===== config.mk =====
export PLATFORM = ihp-sg13g2
export DESIGN_NAME = regfile_dump_reader
export DESIGN_NICKNAME = d
export VERILOG_FILES = /design/src/rtl/regfile_dump_reader.sv
export SDC_FILE = /design/constraint.sdc
export NUM_CORES = 1
export LEC_CHECK = 0
export BUFFER_PORTS_ARGS = -buffer_cell sg13g2_buf_2
export CAP_MARGIN = 20
export CORE_UTILIZATION = 51
export DETAILED_ROUTE_END_ITERATION = 10
export PLACE_DENSITY = 0.85
export SYNTH_ARGS = -nofsm -noshare
export SYNTH_HDL_FRONTEND = slang
export SYNTH_SLANG_ARGS = --single-unit

===== constraint.sdc =====
create_clock -name CLK -period 1.1 [get_ports CLK]
set_input_delay 0.33 -clock CLK [delete_from_list [all_inputs] [get_ports CLK]]
set_output_delay 0.33 -clock CLK [all_outputs]
set_load 0.01 [all_outputs]

===== src/rtl/regfile_dump_reader.sv =====
// regfile_dump_reader
//
// Walks a register index range [FIRST..LAST] through one combinational
// register-file read port. Each (index, value) pair is streamed out on a
// valid/ready interface, one word at a time. The walk wraps modulo NREGS,
// so FIRST > LAST runs through the top index and back to 0.
//
// Ports
//   CLK, RST                 clock, synchronous active-high reset
//   START, ABORT             one-cycle command / cancel
//   FIRST, LAST              inclusive index range, sampled on accepted START
//   RA, RD                   register-file read address / combinational data
//   DOUT_VALID, DOUT_READY   output stream handshake
//   DOUT_DATA, DOUT_IDX      captured register value and its index
//   DOUT_LAST                marks the final word of the dump
//   BUSY                     high whenever not idle
//   DONE                     one-cycle pulse after the final word handshakes
module regfile_dump_reader #(
    parameter int NREGS  = 32,
    parameter int DATA_W = 32
) (
    input  logic              CLK,
    input  logic              RST,
    input  logic              START,
    input  logic              ABORT,
    input  logic [4:0]        FIRST,
    input  logic [4:0]        LAST,
    output logic [4:0]        RA,
    input  logic [DATA_W-1:0] RD,
    output logic              DOUT_VALID,
    input  logic              DOUT_READY,
    output logic [DATA_W-1:0] DOUT_DATA,
    output logic [4:0]        DOUT_IDX,
    output logic              DOUT_LAST,
    output logic              BUSY,
    output logic              DONE
);

    typedef enum logic [1:0] {
        S_IDLE = 2'd0,
        S_LOAD = 2'd1,
        S_SEND = 2'd2
    } state_t;

    state_t state, state_nxt;

    // Walk position and end of range, latched on an accepted START.
    logic [4:0] idx;
    logic [4:0] end_idx;
    // Last address presented in LOAD; RA keeps it outside LOAD.
    logic [4:0] ra_q;

    // Captured output word.
    logic [DATA_W-1:0] data_p1;
    logic [4:0]        idx_p1;
    logic              last_p1;
    logic              vld_p1;
    logic              done_q;

    logic hs;

    assign hs = vld_p1 & DOUT_READY;

    function automatic logic [4:0] idx_inc(input logic [4:0] i);
        return (i == 5'(NREGS - 1)) ? 5'd0 : i + 5'd1;
    endfunction

    // ---- state register ----
    always_ff @(posedge CLK) begin
        if (RST) begin
            state <= S_IDLE;
        end else begin
            state <= state_nxt;
        end
    end

    // ---- next-state logic ----
    // ABORT outranks a coincident handshake; in IDLE only START matters.
    always_comb begin
        state_nxt = state;
        unique case (state)
            S_IDLE: begin
                if (START) state_nxt = S_LOAD;
            end
            S_LOAD: begin
                state_nxt = ABORT ? S_IDLE : S_SEND;
            end
            S_SEND: begin
                if (ABORT)        state_nxt = S_IDLE;
                else if (hs)      state_nxt = last_p1 ? S_IDLE : S_LOAD;
            end
            default: state_nxt = S_IDLE;
        endcase
    end

    // ---- range / walk position (no reset needed: always latched before use) ----
    always_ff @(posedge CLK) begin
        if (state == S_IDLE && START) begin
            idx     <= FIRST;
            end_idx <= LAST;
        end else if (state == S_SEND && !ABORT && hs && !last_p1) begin
            idx     <= idx_inc(idx);
        end
    end

    // ---- capture stage: RD sampled in LOAD, held through SEND ----
    always_ff @(posedge CLK) begin
        if (RST) begin
            ra_q    <= 5'd0;
            data_p1 <= '0;
            idx_p1  <= 5'd0;
            last_p1 <= 1'b0;
            vld_p1  <= 1'b0;
            done_q  <= 1'b0;
        end else begin
            done_q <= 1'b0;
            unique case (state)
                S_LOAD: begin
                    ra_q <= idx;
                    if (ABORT) begin
                        vld_p1  <= 1'b0;
                        last_p1 <= 1'b0;
                    end else begin
                        data_p1 <= RD;
                        idx_p1  <= idx;
                        last_p1 <= (idx == end_idx);
                        vld_p1  <= 1'b1;
                    end
                end
                S_SEND: begin
                    if (ABORT) begin
                        vld_p1  <= 1'b0;
                        last_p1 <= 1'b0;
                    end else if (hs) begin
                        vld_p1 <= 1'b0;
                        if (last_p1) done_q <= 1'b1;
                    end
                end
                default: ;
            endcase
        end
    end

    // ---- outputs ----
    always_comb begin
        BUSY = (state != S_IDLE);
        RA   = ra_q;
        if (state == S_LOAD) RA = idx;
    end

    assign DOUT_VALID = vld_p1;
    assign DOUT_DATA  = data_p1;
    assign DOUT_IDX   = idx_p1;
    assign DOUT_LAST  = last_p1;
    assign DONE       = done_q;

endmodule


===== ihp-sg13g2_excerpts/config.mk =====
# From ihp-sg13g2/config.mk (excerpt)
# A value set with ?= is a default, which the design's own settings replace.
export DONT_USE_CELLS += \
sg13g2_lgcp_1 \
sg13g2_sighold \
sg13g2_slgcp_1 \
sg13g2_dfrbp_2
export IO_PLACER_V ?= Metal2
export IO_PLACER_H ?= Metal3
export CORE_MARGIN ?= 17.5
export PLACE_DENSITY ?= 0.65
export MIN_ROUTING_LAYER    ?= Metal2
export MAX_ROUTING_LAYER    ?= Metal5

===== ihp-sg13g2_excerpts/tech.lef =====
# From ihp-sg13g2/lef/sg13g2_tech.lef (excerpt)
LAYER Metal2
  TYPE ROUTING ;
  DIRECTION VERTICAL ;
  PITCH 0.48 ;
  WIDTH 0.20 ;
END Metal2
LAYER Metal3
  TYPE ROUTING ;
  DIRECTION HORIZONTAL ;
  PITCH 0.42 ;
  WIDTH 0.20 ;
END Metal3
LAYER Metal4
  TYPE ROUTING ;
  DIRECTION VERTICAL ;
  PITCH 0.48 ;
  WIDTH 0.20 ;
END Metal4
LAYER Metal5
  TYPE ROUTING ;
  DIRECTION HORIZONTAL ;
  PITCH 0.42 ;
  WIDTH 0.20 ;
END Metal5
# From ihp-sg13g2/lef/sg13g2_stdcell.lef (excerpt)
SITE CoreSite
  CLASS CORE ;
  SIZE 0.48 BY 3.78 ;
END CoreSite

===== ihp-sg13g2_excerpts/setRC.tcl =====
# From ihp-sg13g2/setRC.tcl (excerpt)
# kohm/um and pF/um, for estimates until the routed wires are extracted.
set_layer_rc -layer Metal2 -resistance 2.53519E-03 -capacitance 1.69121E-04
set_layer_rc -layer Metal3 -resistance 1.54329E-03 -capacitance 1.82832E-04
set_layer_rc -layer Metal4 -resistance 6.31424E-04 -capacitance 1.66454E-04
set_layer_rc -layer Metal5 -resistance 6.84051E-04 -capacitance 8.57431E-05
set_wire_rc -signal -resistance 2.07259E-03 -capacitance 1.73072E-04
set_wire_rc -clock -resistance 2.48603E-03 -capacitance 1.44812E-04

===== ihp-sg13g2_excerpts/cells.lib =====
/* Excerpt of the cell library that the flow read, with its values unchanged. It holds, for a
   selection of cell families, the type with the most total area after synthesis. Some cells of the
   worst setup path after synthesis are included. Some of that path's arcs have their delay table,
   in full. Where several tables fit an arc's edges, the slowest sets its delay; tables that set no
   delay on this path are left out. Everything else is left out. */
/* ihp-sg13g2/lib/sg13g2_stdcell_typ_1p20V_25C.lib */
library (sg13g2_stdcell_typ_1p20V_25C) {
  delay_model : table_lookup;
  capacitive_load_unit (1,pf);
  leakage_power_unit : "1pW";
  time_unit : "1ns";
  voltage_unit : "1V";
  input_threshold_pct_fall : 50;
  input_threshold_pct_rise : 50;
  nom_temperature : 25;
  nom_voltage : 1.2;
  output_threshold_pct_fall : 50;
  output_threshold_pct_rise : 50;
  slew_lower_threshold_pct_fall : 20;
  slew_lower_threshold_pct_rise : 20;
  slew_upper_threshold_pct_fall : 80;
  slew_upper_threshold_pct_rise : 80;
  operating_conditions (sg13g2_stdcell_typ_1p20V_25C) {
    process : 1;
    temperature : 25;
    voltage : 1.2;
  }
  lu_table_template (TIMING_DELAY_7x7ds1) {
    variable_1 : input_net_transition;
    variable_2 : total_output_net_capacitance;
  }
  cell (sg13g2_a21oi_1) {
    area : 9.072;
    cell_leakage_power : 114.477;
    pin (Y) {
      direction : "output";
      function : "!((A1*A2)+B1)";
    }
    pin (A1) {
      direction : "input";
      capacitance : 0.00301392;
      rise_capacitance : 0.00298592;
      fall_capacitance : 0.00304192;
    }
    pin (A2) {
      direction : "input";
      capacitance : 0.00304949;
      rise_capacitance : 0.00309582;
      fall_capacitance : 0.00300316;
    }
    pin (B1) {
      direction : "input";
      capacitance : 0.00287829;
      rise_capacitance : 0.0029488;
      fall_capacitance : 0.00280779;
    }
  }
  cell (sg13g2_buf_8) {
    area : 23.5872;
    cell_leakage_power : 692.69;
    pin (X) {
      direction : "output";
      function : "A";
    }
    pin (A) {
      direction : "input";
      capacitance : 0.00856578;
      rise_capacitance : 0.00870885;
      fall_capacitance : 0.00842272;
    }
  }
  cell (sg13g2_dfrbpq_1) {
    area : 48.9888;
    cell_leakage_power : 510.516;
    pin (Q) {
      direction : "output";
      function : "IQ";
      timing () {
        related_pin : "CLK";
        timing_sense : non_unate;
        timing_type : rising_edge;
        cell_rise (TIMING_DELAY_7x7ds1) {
          index_1 ("0.0186, 0.0966, 0.174, 0.3294, 0.6408, 1.263, 2.5074");
          index_2 ("0.001, 0.0234, 0.039, 0.0648, 0.108, 0.18, 0.3");
          values ( \
            "0.156312, 0.221556, 0.264872, 0.336742, 0.456284, 0.655461, 0.98727", \
            "0.193883, 0.259702, 0.303134, 0.374646, 0.494267, 0.693571, 1.02603", \
            "0.219552, 0.28525, 0.328671, 0.400172, 0.519756, 0.718981, 1.05283", \
            "0.258003, 0.323679, 0.367198, 0.438686, 0.558207, 0.75734, 1.0894", \
            "0.313349, 0.378983, 0.422406, 0.494019, 0.613563, 0.812697, 1.14462", \
            "0.389671, 0.455303, 0.498808, 0.570266, 0.689911, 0.889149, 1.22102", \
            "0.492522, 0.55849, 0.601935, 0.673454, 0.793027, 0.992345, 1.32417" \
          );
        }
      }
    }
    pin (CLK) {
      direction : "input";
      capacitance : 0.00276968;
      rise_capacitance : 0.00296935;
      fall_capacitance : 0.00253673;
    }
    pin (D) {
      direction : "input";
      capacitance : 0.00141962;
      rise_capacitance : 0.00140953;
      fall_capacitance : 0.00142972;
    }
    pin (RESET_B) {
      direction : "input";
      capacitance : 0.00508666;
      rise_capacitance : 0.00509659;
      fall_capacitance : 0.00507838;
    }
    ff (IQ,IQN) {
      clear : "RESET_B'";
      clocked_on : "CLK";
      next_state : "D";
    }
  }
  cell (sg13g2_mux2_1) {
    area : 18.144;
    cell_leakage_power : 246.339;
    pin (X) {
      direction : "output";
      function : "(!S*A0)+(S*A1)";
      timing () {
        related_pin : "S";
        timing_sense : negative_unate;
        timing_type : combinational;
        when : "(A0 * !A1)";
        cell_fall (TIMING_DELAY_7x7ds1) {
          index_1 ("0.0186, 0.0966, 0.174, 0.3294, 0.6408, 1.263, 2.5074");
          index_2 ("0.001, 0.0234, 0.039, 0.0648, 0.108, 0.18, 0.3");
          values ( \
            "0.138607, 0.204684, 0.240811, 0.299048, 0.395457, 0.555442, 0.821987", \
            "0.171992, 0.237997, 0.274246, 0.332492, 0.428918, 0.58914, 0.855724", \
            "0.193266, 0.259153, 0.295551, 0.353757, 0.450214, 0.610351, 0.876965", \
            "0.223782, 0.289763, 0.326061, 0.384371, 0.480781, 0.640974, 0.90745", \
            "0.268417, 0.334422, 0.370815, 0.429111, 0.525507, 0.685743, 0.952196", \
            "0.330238, 0.396961, 0.433315, 0.491585, 0.588106, 0.748273, 1.01484", \
            "0.412935, 0.481315, 0.517845, 0.576458, 0.672935, 0.833431, 1.0999" \
          );
        }
      }
    }
    pin (A0) {
      direction : "input";
      capacitance : 0.00278055;
      rise_capacitance : 0.00282301;
      fall_capacitance : 0.00273808;
    }
    pin (A1) {
      direction : "input";
      capacitance : 0.00288461;
      rise_capacitance : 0.0029269;
      fall_capacitance : 0.00284232;
    }
    pin (S) {
      direction : "input";
      capacitance : 0.00505031;
      rise_capacitance : 0.00509659;
      fall_capacitance : 0.00500403;
    }
  }
  cell (sg13g2_nand2_1) {
    area : 7.2576;
    cell_leakage_power : 81.2456;
    pin (Y) {
      direction : "output";
      function : "!(A*B)";
    }
    pin (A) {
      direction : "input";
      capacitance : 0.00288593;
      rise_capacitance : 0.00292764;
      fall_capacitance : 0.00284422;
    }
    pin (B) {
      direction : "input";
      capacitance : 0.00297812;
      rise_capacitance : 0.00309603;
      fall_capacitance : 0.0028602;
    }
  }
  cell (sg13g2_nand2b_2) {
    area : 14.5152;
    pin (Y) {
      direction : "output";
      function : "!(!A_N*B)";
      timing () {
        related_pin : "A_N";
        timing_sense : positive_unate;
        timing_type : combinational;
        cell_rise (TIMING_DELAY_7x7ds1) {
          index_1 ("0.0186, 0.0966, 0.174, 0.3294, 0.6408, 1.263, 2.5074");
          index_2 ("0.001, 0.0468, 0.078, 0.1296, 0.216, 0.36, 0.6");
          values ( \
            "0.0679004, 0.13623, 0.179769, 0.251552, 0.371601, 0.570745, 0.902864", \
            "0.107314, 0.176272, 0.219833, 0.291523, 0.411156, 0.610886, 0.943022", \
            "0.133942, 0.204032, 0.247426, 0.319054, 0.438709, 0.63826, 0.970171", \
            "0.172589, 0.24539, 0.288625, 0.359612, 0.479198, 0.677945, 1.0105", \
            "0.227716, 0.306691, 0.349367, 0.420226, 0.53914, 0.737793, 1.06937", \
            "0.300297, 0.393859, 0.437776, 0.508459, 0.626295, 0.824276, 1.15468", \
            "0.395982, 0.512954, 0.56183, 0.633135, 0.750151, 0.946037, 1.2761" \
          );
        }
      }
    }
    pin (A_N) {
      direction : "input";
      capacitance : 0.00219968;
      rise_capacitance : 0.00223209;
      fall_capacitance : 0.00216728;
    }
    pin (B) {
      direction : "input";
      capacitance : 0.00561566;
      rise_capacitance : 0.00570838;
      fall_capacitance : 0.00552294;
    }
  }
}

Use of the excerpt's cells after synthesis:

Cells by type
* dfrbpq_1: number 57, total area 2792.4 µm²
* nand2_1: number 82, total area 595.1 µm²
* a21oi_1: number 41, total area 372.0 µm²
* mux2_1: number 8, total area 145.2 µm²
* buf_8: number 5, total area 117.9 µm²
* nand2b_2: number 1, total area 14.5 µm²
* types not in the excerpt (22): number 76, total area 774.7 µm²
* all cells: number 270, total area 4811.8 µm²

Worst setup path after synthesis, arc by arc:

Ideal clock, no wire load.

* path type: reg2out
* clock arrival at the launching flip-flop: 0.0000 ns

Arc by arc
* dfrbpq_1: timing arc CLK to Q, edge in and out rise to rise, input transition 0.0000 ns, fanout 6, load 0.0197 pF, cell delay 0.2017 ns, output arrival 0.2017 ns
* nand2b_2: timing arc A_N to Y, edge in and out rise to rise, input transition 0.0890 ns, fanout 3, load 0.0080 pF, cell delay 0.1140 ns, output arrival 0.3157 ns
* buf_2: timing arc A to X, edge in and out rise to rise, input transition 0.0402 ns, fanout 10, load 0.0375 pF, cell delay 0.1226 ns, output arrival 0.4383 ns
* mux2_1: timing arc S to X, edge in and out rise to fall, input transition 0.0863 ns, fanout 2, load 0.0122 pF, cell delay 0.2007 ns, output arrival 0.6390 ns

* data arrival time: 0.6390 ns
* data required time: 0.7700 ns
* path slack: 0.1310 ns

==> impl_results.md <==
* Seq/Total Area, Yosys at 58.0%
* Clock group share of total power at about a third
* Seq pwr share at approximately 58%
* Synthesized cell area at 4810 um2
* Final Cell Area at ~6700 um2
* CTS tree: built
* First-pass GRT wire length at between 15000 and 20000 um
* CP cell instances: nand2b_2 > buf_1 > mux2_1 > buf_2
* Max-Cap Viols at 0
* # nets final at 512
* Die W at 132 um
* Count of non-filler cells in the finished layout at 470
* Crit-path max FO at 3
* Synth warnings at 1
* Clock slew at reported path FFs at approximately 0.030 ns
* Mapped Cells at between 200 and 300
* Clk Latency, worst-skew pair at between 0.3 and 0.4 ns
* Biggest cell delay along the critical path at ~0.19 ns
* Final Hold Fails at 0
* IO buf count at between 90 and 100
* Setup violations, final at 7
* Tcrit/Tclk final at 122%
* Register area at 2790 um2
* Combinational fraction of design power at 9.2%
* Rel. slew slack at 92.0%
* Die Area at 17500 um2
* GP Congestion at just over 0.5
* Skew final at roughly 0.0034 ns
* WL Metal2 at 5460 um
* Total gr overflow at 0
* Total Wirelength at just under 10000 um
* Initial antenna violation count at 0
* Internal power at 0.00432 W
* Initial core utilization at 52.8%
* Slack of the critical path at -0.239 ns
* Placed cell count at between 400 and 500
* Post-CTS Hold Fix Bufs at 0
* Slew Viols, Final at 0
* Clock buffer count from CTS at 17
* H-tree levels at 4
* CTS sink count at 57
* Pins over their fanout limit at 1
* Status: finished with violations
* Slowest-stage cell, CP: mux2_1
* Setup WS pre-CTS at between 0.02 and 0.025 ns
* PD cells at ~780 nW/um2
* Routed WL per cell at roughly 21 um
* Fillcell total at slightly above 400
* CP Capture Type: primary output
* Chip Height at ~130 um
* Synth cell types at 28
* Root buf cell: buf_4
* Average size of a mapped cell at 17.8 um2
* Dpl cell area at slightly above 6000 um2
* LEAKAGE at 195 nW
* CP Data Required Time at 0.77 ns
* Core Box Area at ~9100 um2
* P_sw at between 0.0009 and 0.001 W
* Slew @ Worst Pin at roughly 0.20 ns
* DP Wirelength at about 7800 um
* Sw frac at between 15 and 20%
* Placement Rows at 25
* DRC at 0
* Metal4 wire length at ~160 um
* Area delta synth->final at 39.8%
* Fin crit period at 1.34 ns
* Vias per inst at around 5
* VDD IR max at around 13 mV
* Post-DRT Antenna Nets at 0
* Area of the multi-input gates at approximately 1700 um2
* Hold WC Path Type: primary input to register
* ANT cells at 0
* Wire length on Metal3 at approximately 4300 um
* Failing checks: max-fanout violations, negative setup slack
* Max Freq at around 750 MHz
* 1st-iter DRT viols at ~130
* Number of synthesized register bits at 57
* IO Pins at 93
* Largest net degree at the start of global routing at 17
* Worst setup SP type: register
* Via count at about 2300
* Crit path DAT at roughly 1 ns
* Drt first pass iters at 4
* N_taps at 0
* Deepest clock path buffer count at 2
* Vias in the first global route at about 2400
* Critical setup path kind: register to primary output
* Overall Power at roughly 0.0052 W
* GRT Util Overall at ~8.0%
* RSZ-0062 raised after global routing: yes
* Layout cell share with drive strength beyond 1 at 28.9%
-- routing by layer --
| layer | track usage (%) | up-vias | part of all wire, % |
|---|---|---|---|
| Metal5 | 0 | - | 0 |
| Metal4 | 0 | 0 | 1.6 |
| Metal3 | 12.5 | 32 | 43 |
| Metal2 | 20.6 | 979 | 55 |
| Metal1 | - | 1279 | - |
-- synth_stat cells --
master    count  area [um2]
a21o_1        1        12.7
a21oi_1      41         372
a221oi_1      5        72.6
a22oi_1       1        10.8
and2_1        3        27.2
buf_1         5        36.3
buf_2         3        27.2
buf_4         5        72.6
buf_8         5         118
dfrbpq_1     57        2790
inv_1         8        43.5
mux2_1        8         145
nand2_1      82         595
nand2b_1      3        27.2
nand2b_2      1        14.5
nand3b_1      1        12.7
nand4_1       4        43.5
nor2_1        4        29.0
nor2_2        2        21.8
nor2b_1       6        54.4
nor2b_2       1        12.7
nor3_1        5        45.4
nor4_1        2        21.8
nor4_2        1        21.8
o21ai_1       6        54.4
or2_1         2        18.1
tiehi         1        7.26
xor2_1        7         102
-- stage by stage --
stage	TNS [ns]	hold WS [ns]	utilization (%)
4_1_cts	-1.27	0.150	73.1
6_report	-1.19	0.158	73.8
5_1_grt	-1.79	0.141	73.8
2_1_floorplan	0	0.303	-
3_3_place_gp	0	0.283	67.2
3_5_place_dp	0	0.288	67.2
-- final cells by class --
class	count	area share [%]
clock inverter	7	0.566
inverter	8	0.647
tie	57	6.15
timing repair buffer	138	19.6
sequential	57	41.5
clock buffer	17	5.83
multi-input combinational	186	25.6
-- cell families (layout without fill, tap and decap cells) --
| logic type | after synthesis | count (layout) | synth area share [%] |
|---|---|---|---|
| and+or+nand+nor | 117 | 117 | 19.6 |
| DFF | 57 | 57 | 58.0 |
| AOI/OAI and AO/OA | 54 | 54 | 10.9 |
| buffers and inverters | 26 | 170 | 6.18 |
| muxes | 8 | 8 | 3.02 |
| xor gates and xnor gates | 7 | 7 | 2.11 |
| other | 1 | 57 | 0.151 |
-- critical path, delay by kind of cell, from the launching register on --
family	cells	cell delay, ns
buf+inv	2	0.21
flops	1	0.18
mux	1	0.19
simple gates	1	0.10
-- timing repair --
item,CTS,global route
setup buffers,12,8
pin swaps,2,2
setup endpoints to repair,6,11
gates resized for setup,3,6
-- flip-flops by register name (all words and copies together) (netlist names) --
| signal | count |
|---|---|
| DOUT_IDX | 5 |
| state | 2 |
| DOUT_VALID | 1 |
| DONE | 1 |
| end_idx | 5 |
| ra_q | 5 |
| DOUT_LAST | 1 |
| idx | 5 |
| DOUT_DATA | 32 |
-- cells in the final DEF (no fill, tap or decap), types with 2 or more instances in the layout --
cell	count
buf_2	100
nand2_1	82
tiehi	57
dfrbpq_1	56
a21oi_1	41
buf_1	29
buf_8	24
inv_1	15
mux2_1	8
xor2_1	7
o21ai_1	6
nor3_1	5
nor2b_1	5
a221oi_1	5
nand4_1	4
nor2_2	3
nand2b_1	3
nor2_1	3
nor2b_2	2
and2_1	2
nor4_1	2
buf_4	2
-- final timing paths --
kind / from / endpoint / slack, ns / cells past startpoint
worst max register to register: state[1] / ra_q[3] / -0.15 / 12
worst min-delay path: FIRST[2] / idx[2] / 0.16 / 3
worst min register to register: DOUT_DATA[13] / DOUT_DATA[13] / 0.30 / 2
worst max-delay path: state[1] / RA[2] / -0.24 / 4
-- power by group through the flow --
stage / registers (W) / clock network [W] / logic (W)
global route: 0.00303 / 0.00184 / 0.000529
global placement: 0.00304 / 0 / 0.000425
CTS: 0.00302 / 0.00175 / 0.000463
floorplan: 0.00303 / 0 / 0.000267
finish: 0.00302 / 0.00172 / 0.000480
detailed placement: 0.00305 / 0 / 0.000438
No activity file was read; power rests on OpenSTA's default activity.
